[config.mk]
export PLATFORM = asap7
export DESIGN_NAME = mem_stage_ctrl
export DESIGN_NICKNAME = d
export VERILOG_FILES = /design/src/rtl/mem_stage_ctrl.sv
export SDC_FILE = /design/constraint.sdc
export NUM_CORES = 1
export LEC_CHECK = 0
export BUFFER_PORTS_ARGS = -buffer_cell BUFx2_ASAP7_75t_R
export CAP_MARGIN = 30
export CORE_ASPECT_RATIO = 1.1
export CORE_MARGIN = 1.5
export CORE_UTILIZATION = 50
export CORNER = TC
export DETAILED_ROUTE_END_ITERATION = 8
export PLACE_DENSITY = 0.77
export SYNTH_ARGS = -nofsm -noshare
export SYNTH_HDL_FRONTEND = slang
export SYNTH_SLANG_ARGS = --single-unit
export TNS_END_PERCENT = 50
[constraint.sdc]
# times in ps, capacitances in fF
create_clock -name clk -period 670 [get_ports clk]
set_input_delay 0 -clock clk [delete_from_list [all_inputs] [get_ports clk]]
set_output_delay 0 -clock clk [all_outputs]
set_load 0.5 [all_outputs]
[src/rtl/mem_stage_ctrl.sv]
// mem_stage_ctrl: MEM-stage controller.
// Turns EX/MEM loads and stores into req/ack transactions on a variable-latency
// data memory. It stalls the front of the pipeline while an access is
// outstanding, resolves the beq decision, and holds the MEM/WB pipeline register.
module mem_stage_ctrl #(
    parameter int          TIMEOUT  = 16,
    parameter logic [31:0] ERR_DATA = 32'hDEADBEEF
) (
    input  logic        clk,
    input  logic        rst,
    // EX/MEM pipeline register outputs
    input  logic [31:0] MEM_pc_br,
    input  logic        MEM_zero,
    input  logic [31:0] MEM_ALU_res,
    input  logic [31:0] MEM_rdata2,
    input  logic [4:0]  MEM_wreg,
    input  logic        MEM_memread,
    input  logic        MEM_memwrite,
    input  logic        MEM_branch,
    input  logic        MEM_regwrite,
    input  logic        MEM_memtoreg,
    // data memory handshake
    output logic        dmem_req,
    output logic        dmem_we,
    output logic [31:0] dmem_addr,
    output logic [31:0] dmem_wdata,
    input  logic [31:0] dmem_rdata,
    input  logic        dmem_ack,
    // pipeline control
    output logic        stall,
    output logic        pcsrc,
    output logic [31:0] pc_br,
    output logic        align_err,
    output logic        bus_err,
    // MEM/WB pipeline register
    output logic [31:0] WB_rdata,
    output logic [31:0] WB_ALU_res,
    output logic [4:0]  WB_wreg,
    output logic        WB_regwrite,
    output logic        WB_memtoreg
);

    typedef enum logic [1:0] {IDLE, REQ, DONE} state_t;

    // Wide enough to hold TIMEOUT-1 even when TIMEOUT is a power of two.
    localparam int CW = $clog2(TIMEOUT + 1);

    state_t        state_q, state_d;
    logic [CW-1:0] cnt_q, cnt_d;
    logic          req_q, req_d;
    logic          we_q, we_d;
    logic [31:0]   addr_q, addr_d;
    logic [31:0]   wdata_q, wdata_d;
    logic [31:0]   ldata_q, ldata_d;      // load data latched at ack or timeout
    logic          align_err_q, align_err_d;
    logic          bus_err_q, bus_err_d;
    logic [31:0]   wb_rdata_q, wb_rdata_d;
    logic [31:0]   wb_alu_q, wb_alu_d;
    logic [4:0]    wb_wreg_q, wb_wreg_d;
    logic          wb_regwrite_q, wb_regwrite_d;
    logic          wb_memtoreg_q, wb_memtoreg_d;

    logic memop;
    logic aligned;
    logic is_load;
    logic misaligned;

    // A set memwrite wins over memread, so "load" means read without write.
    assign memop      = MEM_memread | MEM_memwrite;
    assign aligned    = (MEM_ALU_res[1:0] == 2'b00);
    assign is_load    = MEM_memread & ~MEM_memwrite;
    assign misaligned = memop & ~aligned;

    // Branch resolution: valid in every state; the consumer ignores it while stalled.
    assign pcsrc = MEM_branch & MEM_zero;
    assign pc_br = MEM_pc_br;

    assign dmem_req    = req_q;
    assign dmem_we     = we_q;
    assign dmem_addr   = addr_q;
    assign dmem_wdata  = wdata_q;
    assign align_err   = align_err_q;
    assign bus_err     = bus_err_q;
    assign WB_rdata    = wb_rdata_q;
    assign WB_ALU_res  = wb_alu_q;
    assign WB_wreg     = wb_wreg_q;
    assign WB_regwrite = wb_regwrite_q;
    assign WB_memtoreg = wb_memtoreg_q;

    // Next-state, handshake and MEM/WB update logic.
    always_comb begin
        // NOTE: every signal gets a default first, so no path can infer a latch.
        state_d       = state_q;
        cnt_d         = cnt_q;
        req_d         = req_q;
        we_d          = we_q;
        addr_d        = addr_q;
        wdata_d       = wdata_q;
        ldata_d       = ldata_q;
        align_err_d   = 1'b0;
        bus_err_d     = 1'b0;
        stall         = 1'b0;
        wb_rdata_d    = wb_rdata_q;
        wb_alu_d      = wb_alu_q;
        wb_wreg_d     = wb_wreg_q;
        wb_regwrite_d = wb_regwrite_q;
        wb_memtoreg_d = wb_memtoreg_q;

        unique case (state_q)
            IDLE: begin
                if (memop && aligned) begin
                    stall   = 1'b1;
                    state_d = REQ;
                    req_d   = 1'b1;
                    we_d    = MEM_memwrite;
                    addr_d  = MEM_ALU_res;
                    wdata_d = MEM_rdata2;
                    cnt_d   = '0;
                end else if (misaligned) begin
                    // Dropped access: no request, instruction flows on without a write.
                    align_err_d = 1'b1;
                end
            end
            REQ: begin
                stall = 1'b1;
                if (dmem_ack) begin
                    if (!we_q) begin
                        ldata_d = dmem_rdata;
                    end
                    req_d   = 1'b0;
                    state_d = DONE;
                end else if (cnt_q == CW'(TIMEOUT - 1)) begin
                    ldata_d   = ERR_DATA;
                    bus_err_d = 1'b1;
                    req_d     = 1'b0;
                    state_d   = DONE;
                end else begin
                    cnt_d = cnt_q + CW'(1);
                end
            end
            DONE: begin
                // No request issued here; the next op is examined in IDLE.
                state_d = IDLE;
            end
            default: begin
                state_d = IDLE;
            end
        endcase

        // MEM/WB: a bubble while stalled, otherwise capture the instruction.
        if (stall) begin
            wb_regwrite_d = 1'b0;
            wb_memtoreg_d = 1'b0;
        end else begin
            wb_alu_d      = MEM_ALU_res;
            wb_wreg_d     = MEM_wreg;
            wb_memtoreg_d = MEM_memtoreg;
            wb_regwrite_d = MEM_regwrite & ~misaligned;
            if (state_q == DONE && is_load) begin
                wb_rdata_d = ldata_q;
            end
        end
    end

    // State and pipeline registers with synchronous reset.
    always_ff @(posedge clk) begin
        // NOTE: sequential state uses non-blocking assignments so every register
        // samples the values from before this edge.
        if (rst) begin
            state_q       <= IDLE;
            cnt_q         <= '0;
            req_q         <= 1'b0;
            we_q          <= 1'b0;
            addr_q        <= '0;
            wdata_q       <= '0;
            ldata_q       <= '0;
            align_err_q   <= 1'b0;
            bus_err_q     <= 1'b0;
            wb_rdata_q    <= '0;
            wb_alu_q      <= '0;
            wb_wreg_q     <= '0;
            wb_regwrite_q <= 1'b0;
            wb_memtoreg_q <= 1'b0;
        end else begin
            state_q       <= state_d;
            cnt_q         <= cnt_d;
            req_q         <= req_d;
            we_q          <= we_d;
            addr_q        <= addr_d;
            wdata_q       <= wdata_d;
            ldata_q       <= ldata_d;
            align_err_q   <= align_err_d;
            bus_err_q     <= bus_err_d;
            wb_rdata_q    <= wb_rdata_d;
            wb_alu_q      <= wb_alu_d;
            wb_wreg_q     <= wb_wreg_d;
            wb_regwrite_q <= wb_regwrite_d;
            wb_memtoreg_q <= wb_memtoreg_d;
        end
    end

endmodule

; ---- Word level (Yosys, flattened, before mapping)
; Cells that the tools add are included.
[classes]
n_eq_ne = 8
add_sub_neg = 1
reduce_logical = 15
bitwise = 11
n_mux = 19
[ops]
columns = cell, n
row1 = two-way mux 32 bit, 3
row2 = two-way mux 5 bit, 3
row3 = case mux 5 bit (2 select lines), 1
row4 = "inequality test 2 bit, second input constant", 4
row5 = two-way mux 1 bit, 6
row6 = two-way mux 2 bit, 3
row7 = NOT 1 bit, 6
row8 = AND reduction 2 bit, 3
row9 = AND reduction 3 bit, 2
row10 = OR reduction 3 bit, 2
row11 = "adder 5 x 1 -> 5 bit, second input constant", 1
row12 = "== test 5 x 4 -> 1 bit, second input constant", 1
row13 = AND 1 bit, 4
row14 = logical NOT 2 bit, 2
row15 = case mux 1 bit (2 select lines), 2
row16 = case mux 2 bit (2 select lines), 1
row17 = AND reduction 4 bit, 1
row18 = nonzero test 2 bit, 2
row19 = "inequality test 3 bit, second input constant", 1
row20 = "== test 2 x 1 -> 1 bit, second input constant", 1
row21 = "== test 2 bit, second input constant", 1
row22 = logical AND 1 bit, 2
row23 = OR reduction 2 bit, 1
row24 = bitwise OR 1 bit, 1
[word_totals]
regBits = 178
output_inout_bits = 173
input_bits = 142

; ---- Logic depth before layout (Yosys ltp)
; Gate-level depths: netlist of run 1.
[logic_depth]
word_depth = 6
ltp_mapped = 7
depth_no_buf = 4

; ---- Least setup slack after synthesis of run 1
; OpenSTA, ideal clock, no wires.
[synth_timing]
path_kind = flip-flop to flip-flop
from = register cnt_q[0]
to = register ldata_q[10]
arrival_ps = 237.5
path_stages_with_launch = 6
required_ps = 649.6
path_buffers = 1
setup_slack_ps = 412.1
setup_time_ps = 20.4
path_cell_list = DFFHQNx1 -> OR4x2 -> OA21x2 -> OR3x2 -> BUFx6f -> AOI211x1
[synth_via]
elab_chain_cells = 3
[synth_lines]
columns = element, line
row1 = from (decl), 49  ; logic [CW-1:0] cnt_q, cnt_d;
row2 = from (signal assigned), 186  ; cnt_q <= cnt_d;
row3 = == test 5 x 4 -> 1 bit, 132  ; end else if (cnt_q == CW'(TIMEOUT - 1)) begin
row4 = nonzero test 2 bit (no source line), -
row5 = AND reduction 3 bit (no source line), -
row6 = to (signal assigned), 191  ; ldata_q <= ldata_d;
row7 = to (decl), 54  ; logic [31:0] ldata_q, ldata_d;
; Every way passes these cells.
; A chain may end at the register's enable or synchronous reset.

; ---- Worst setup path in the final report of run 1
[layout_timing]
from = register state_q[1]
to = output stall
[layout_via]
elab_chain_cells = 2
word_cells_on_any_way = 3
[layout_lines]
columns = element, line
row1 = from (decl), 48  ; state_t state_q, state_d;
row2 = from (signal assigned), 185  ; state_q <= state_d;
row3 = == test 2 x 1 -> 1 bit / logical NOT 2 bit (equally long branches), 109  ; unique case (state_q)
row4 = case mux 1 bit (2 select lines) *, 109
row5 = to (decl), 30  ; output logic stall,
; Mark *: on every way between the ends. The rest lies on a longest branch, timed or not.

==> out/metrics.cfg, run 1 <==
[outcome]
status = complete, no violations

[synthesis]
synth_nets = 980
synth_cell_types = 29
syn_area_per_cell_um2 = 0.1285
synth_simple_gate_area_frac = 0.1408
synth_compound_area_frac = 0.2362
syn_inst = 838
yosysWarnings = 1
syn_area_um2 = 107.7
synth_comb_area_leader = compound AO/OA/AOI/OAI gates
ys_seq_area_frac = 0.4819
ys_seq_elements = 178
yosys.area_share.adder = 0
synth-xor-area-share = 0

[drt]
vias_per_cell = 6.486
drc = 0
ant_nets = 0
dr.pass1.iters = 4
wl_per_cell_um = 2.021
vias = 9735
drt_iter0_drc = 304
finalWirelength_um = 3033

[job]
drv_cap = 0

[power]
p_sw_w = 0.0001922
p_sw_frac = 0.2437
pwr-share-seq = 0.433
total_power_w = 0.0007888
power.density_nw_per_um2 = 5052
clkPwrFrac = 0.409
comb_power_share = 0.158
power.internal_w = 0.0005965
p_leak_nw = 150.3
peakVddDrop_mv = 2.791

[finish]
fill_cells = 920
diodes = 0
register_area_um2 = 51.90
final_nets = 1518
syn_to_final_growth_pct = 44.97
multiInputGateArea_um2 = 40.61
final_common_cell = BUFx2
drive_above_1_share = 0.6199
layout.cells.most_common_list = BUFx2 (609), DFFHQNx1 (178), INVx1 (176)

[timing]
report.final.setup_viol = 0
worstMarginPinSlew_ps = 288.8
relSlewSlack = 0.09756
clock-skew-final_ps = 5.481
fmax_mhz = 2387
worst_hold_slack_ps = 0.01030
period_needed_ps = 418.9
hold_violations = 0
finalSetupTns_ps = 0
finalMaxSlewViolations = 0
setup_slack_ps = 251.1
fin_crit_sh = 0.6253
rsz0062_at_grt = no

[worst_setup_path]
critPathRequiredTime_ps = 670
end_kind = primary output
crit_buf_inv = 3
r2r_cells = 6
path_cells = BUFx3 -> NAND2x1 -> INVx1 -> BUFx2
r2r-end = dmem_wdata[31]$_SDFFE_PP0P_
cp-start-kind = register
slowest_stage = NAND2x1
crit_start = state_q[1]$_SDFFE_PP0P_
cp-endpoint = stall
path_class = reg -> out
crit_fanout = 44
worstPathArrival_ps = 419
r2r_slack_ps = 266
worstSetupPathDepth = 4
r2r_start = state_q[0]$_SDFFE_PP0P_
crit_family = simple AND/OR/NAND/NOR gates
max_stage_delay_ps = 146

[placed_design]
hpwl_um = 1744
post-place-ws_ps = 288.9
portBuffers = 250
gp_congestion = 0.5541

[floorplanning]
ios = 315
die-area_um2 = 312.6
initial_utilization = 0.5114
die_h_um = 18.39
rows = 56
core-area_um2 = 210.7
die_x_um = 16.99

[global_route]
track_usage = 0.1051
grt_first_pass_wirelength_um = 4282
grt_pass1_vias = 8396
overflow = 0
grt_max_degree = 81

[cts]
cts_setup_buffers = 0
cts_buffers = 17
cts_tree = built
ctsLongestPathBuffers = 2
cts-root-buf = BUFx4
cts_sinks = 178
htreeDepth = 4
clk_pin_slew_ps = 17
worstSkewPairLatency_ps = 85

[hold_path]
worstHoldPathCells = 0
hp-class = in -> out
hp-start = MEM_pc_br[16]

per-layer routing:
metal	part of all wire	wire (um)	GRT usage	up-vias
M2	0.34	1038	0.2303	5002
M7	0	0	0	-
M4	0.12	353	0.04288	183
M1	-	-	-	3786
M3	0.50	1514	0.2067	742
M6	0.00066	2	0.002208	0
M5	0.041	125	0.03398	22
worst reg2reg max path, stage delays in order (launching register included):
cell and delay, ps:
DFFHQNx1 65, INVx1 31, OR4x1 113, BUFx3 84
OR2x2 52, BUFx2 19, OA211x2 33
how the worst min path moves through the flow:
stage                                              to  slack, ps
after floorplan                WB_memtoreg$_SDFF_PP0_          3
after global placement                      pc_br[10]       0.01
after detailed placement                    pc_br[10]       0.01
after CTS                 dmem_wdata[20]$_SDFFE_PP0P_        -34
after global routing                         pc_br[2]       0.01
final                                       pc_br[16]       0.01
cells in the mapped netlist:
library cell,number,share of area
AO32x1,2,0.0022
AO211x2,1,0.0022
OR3x1,5,0.0041
BUFx3,5,0.0041
OR5x1,1,0.0011
OR2x2,64,0.052
BUFx4f,1,0.0011
OA211x2,135,0.15
OA21x2,5,0.0047
DFFHQNx1,178,0.48
NAND3x1,1,0.0015
AO21x1,46,0.037
NOR2x1,13,0.011
AND5x1,8,0.0087
OR3x2,1,0.00095
BUFx6f,3,0.0041
NAND2x1,35,0.028
OR4x2,1,0.0011
AND3x1,29,0.024
AOI21x1,1,0.0011
BUFx2,88,0.060
OR4x1,2,0.0019
OAI21x1,2,0.0022
AOI211x1,24,0.039
AND4x1,4,0.0038
INVx1,177,0.072
AND2x2,4,0.0032
INVx2,1,0.00054
AO221x1,1,0.0014
registers in the layout, indices dropped and copies added (netlist names):
register / flops
WB_ALU_res: 32
WB_rdata: 32
dmem_addr: 32
dmem_wdata: 32
ldata_q: 32
WB_wreg: 5
cnt_q: 5
state_q: 2
WB_memtoreg: 1
WB_regwrite: 1
align_err: 1
bus_err: 1
dmem_req: 1
dmem_we: 1
per-stage QoR:
stage	util	cells	area [um^2]
CTS	0.6966	1372	146.7
floorplan	-	838	107.7
finish	0.7413	1501	156.2
detailed placement	0.5815	1110	122.5
global route	0.7413	1501	156.2
global placement	0.5815	1110	122.5
final cells by class:
cell class | instances | area share
multi-input combinational | 385 | 0.2600
sequential | 178 | 0.3324
tap | 112 | 0.02092
clock inverter | 10 | 0.01232
clock buffer | 22 | 0.03557
timing repair buffer | 616 | 0.2886
inverter | 178 | 0.05014
power groups by stage:
stage          clock network (W)   logic, W  registers, W
2_1_floorplan                  0  0.0000590      0.000352
3_3_place_gp                   0  0.0000860      0.000353
3_5_place_dp                   0  0.0000867      0.000353
4_1_cts                 0.000323   0.000110      0.000342
5_1_grt                 0.000333   0.000130      0.000342
6_report                0.000323   0.000124      0.000342
cells by family after synthesis:
group	after synthesis
AOI/OAI and AO/OA	217
buffers and inverters	275
DFF	178
and+or+nand+nor	168
repair_timing:
| item | 4_1_cts | 5_1_grt |
|---|---|---|
| gates resized for setup | 0 | 0 |
| hold buffers | 230 | 129 |
| hold endpoints to repair | 138 | 61 |
No activity file was read; power rests on OpenSTA's default activity.
==> run 2: changes to the inputs <==
clock period = 432 ps   (was 670 ps; I/O delays follow)
==> run 2 against run 1 <==
First-iteration DRC count is 40% lower. Clock power is 35% higher. Final cell count is 0.67% higher. Critical path type unchanged.
==> out/metrics.cfg, run 2 (synthesis results as in run 1) <==
[outcome]
status = complete, no violations

[drt]
vias = 9847  ; +1.2%
vias_per_cell = 6.517  ; +0.48%
finalWirelength_um = 3035  ; about the same
drc = 0  ; unchanged
wl_per_cell_um = 2.009  ; -0.60%
ant_nets = 0  ; unchanged
dr.pass1.iters = 4  ; unchanged
drt_iter0_drc = 182  ; -40%

[worst_setup_path]
max_stage_delay_ps = 76  ; -70 ps
path_cells = BUFx3 -> NAND2x1 -> BUFx3 -> INVx1 -> BUFx2
r2r_slack_ps = 105  ; -162 ps
end_kind = primary output
slowest_stage = DFFHQNx1
worstPathArrival_ps = 350  ; -69 ps
cp_common_cell = BUFx3
cp-start-kind = register
critPathRequiredTime_ps = 432  ; -238 ps
crit_fanout = 40  ; -9.1%
path_class = reg -> out
r2r_cells = 5  ; -1

[timing]
report.final.setup_viol = 0  ; unchanged
clock-skew-final_ps = 5.642  ; +0.1613 ps
hold_violations = 0  ; unchanged
finalMaxSlewViolations = 0  ; unchanged
finalSetupTns_ps = 0  ; unchanged
period_needed_ps = 350.0
fmax_mhz = 2857
worstMarginPinSlew_ps = 165.7  ; -123.1 ps
rsz0062_at_grt = no
fin_crit_sh = 0.8102
relSlewSlack = 0.4822  ; +0.3847

[cts]
worstSkewPairLatency_ps = 85  ; about the same
cts_buffers = 17  ; unchanged
cts_sinks = 178  ; unchanged
ctsLongestPathBuffers = 2  ; unchanged
ctsHoldBuffers = 232  ; +0.87%
htreeDepth = 4  ; unchanged
ctsResizeCount = 0  ; unchanged
clk_pin_slew_ps = 17  ; about the same
cts-root-buf = BUFx4
cts_setup_buffers = 0  ; unchanged
cts_tree = built

[power]
power.density_nw_per_um2 = 7432  ; +47%
peakVddDrop_mv = 3.557  ; +27%
p_leak_nw = 150.5  ; +0.16%

[finish]
utilization = 0.7404  ; -0.0008300
final_nets = 1528  ; +0.66%
syn_to_final_growth_pct = 44.80
design_area_um2 = 156.0  ; -0.11%
fill_cells = 944  ; +2.6%
drive_above_1_share = 0.6226  ; +0.002717
final_common_cell = BUFx2
layout.cells.most_common_list = BUFx2 (616), DFFHQNx1 (178), INVx1 (176)
layout.cells.non_filler = 1511  ; +0.67%
diodes = 0  ; unchanged

[floorplanning]
core-area_um2 = 210.7  ; unchanged
initial_utilization = 0.5114  ; unchanged
die_x_um = 16.99  ; unchanged
die-area_um2 = 312.6  ; unchanged
rows = 56  ; unchanged
ios = 315  ; unchanged
die_h_um = 18.39  ; unchanged

[job]
drv_cap = 0  ; unchanged

[global_route]
grt_first_pass_wirelength_um = 4280  ; about the same
track_usage = 0.1050  ; -0.0001123
grt_pass1_vias = 8542  ; +1.7%
grt_max_degree = 71  ; -12%
overflow = 0  ; unchanged

[placed_design]
hpwl_um = 1737  ; -0.40%
gp_congestion = 0.5464  ; -1.4%
dpl.cell_count = 1114  ; +0.36%
place_area_um2 = 122.9  ; +0.33%
portBuffers = 250  ; unchanged

[hold_path]
hp-class = in -> out
worstHoldPathCells = 0  ; unchanged

-- run 2: metrics by stage --
stage / setup slack (ps) / hold slack, ps / power [W]
after global placement: 128.7 / 0.01042 / 0.0006808
after global routing: 64.59 / -0.3592 / 0.001184
after floorplan: 174.1 / 2.572 / 0.0006375
final: 82.00 / 0.01032 / 0.001159
after CTS: 80.67 / -34.57 / 0.001139
after detailed placement: 128.5 / 0.01042 / 0.0006821
-- run 2: worst paths after layout --
check,start,endpoint
setup reg to reg,cnt_q[0]$_SDFFE_PP0P_,ldata_q[25]$_SDFFE_PP0P_
hold / removal,MEM_pc_br[16],pc_br[16]
setup / recovery,state_q[1]$_SDFFE_PP0P_,stall
hold reg to reg,dmem_addr[0]$_SDFFE_PP0P_,dmem_addr[0]$_SDFFE_PP0P_
-- run 2: critical path, delay by kind of cell (launching register included) --
family                 cells  cell delay [ps]
DFF                        1               76
buffers and inverters      4              154
and+or+nand+nor            1               28
-- run 2: where the power goes --
part / switching, W / total [W] / internal [W] / leakage [nW]
logic: 0.0000797 / 0.000192 / 0.000112 / 103
registers: 0.00000977 / 0.000531 / 0.000521 / 39.7
clock network: 0.000198 / 0.000436 / 0.000238 / 8.20
-- run 2: final cells by class --
cell class / count / area [um^2] / share of cell area
Inverter: 178 / 7.829 / 0.05020
Multi-Input combinational cell: 385 / 40.61 / 0.2603
Clock inverter: 9 / 1.764 / 0.01131
Tap cell: 112 / 3.266 / 0.02094
Sequential cell: 178 / 51.90 / 0.3328
Timing Repair Buffer: 626 / 45.91 / 0.2944
Clock buffer: 23 / 4.695 / 0.03010
-- run 2: routing by layer --
layer | share of wire | routed length [um] | global-route usage | vias to the layer above
M1 | - | - | - | 3806
M2 | 0.34 | 1021 | 0.2264 | 5063
M3 | 0.49 | 1479 | 0.2076 | 774
M4 | 0.12 | 378 | 0.03908 | 182
M5 | 0.050 | 152 | 0.04037 | 22
M6 | 0.00066 | 2 | 0.002208 | 0
M7 | 0 | 0 | 0 | -
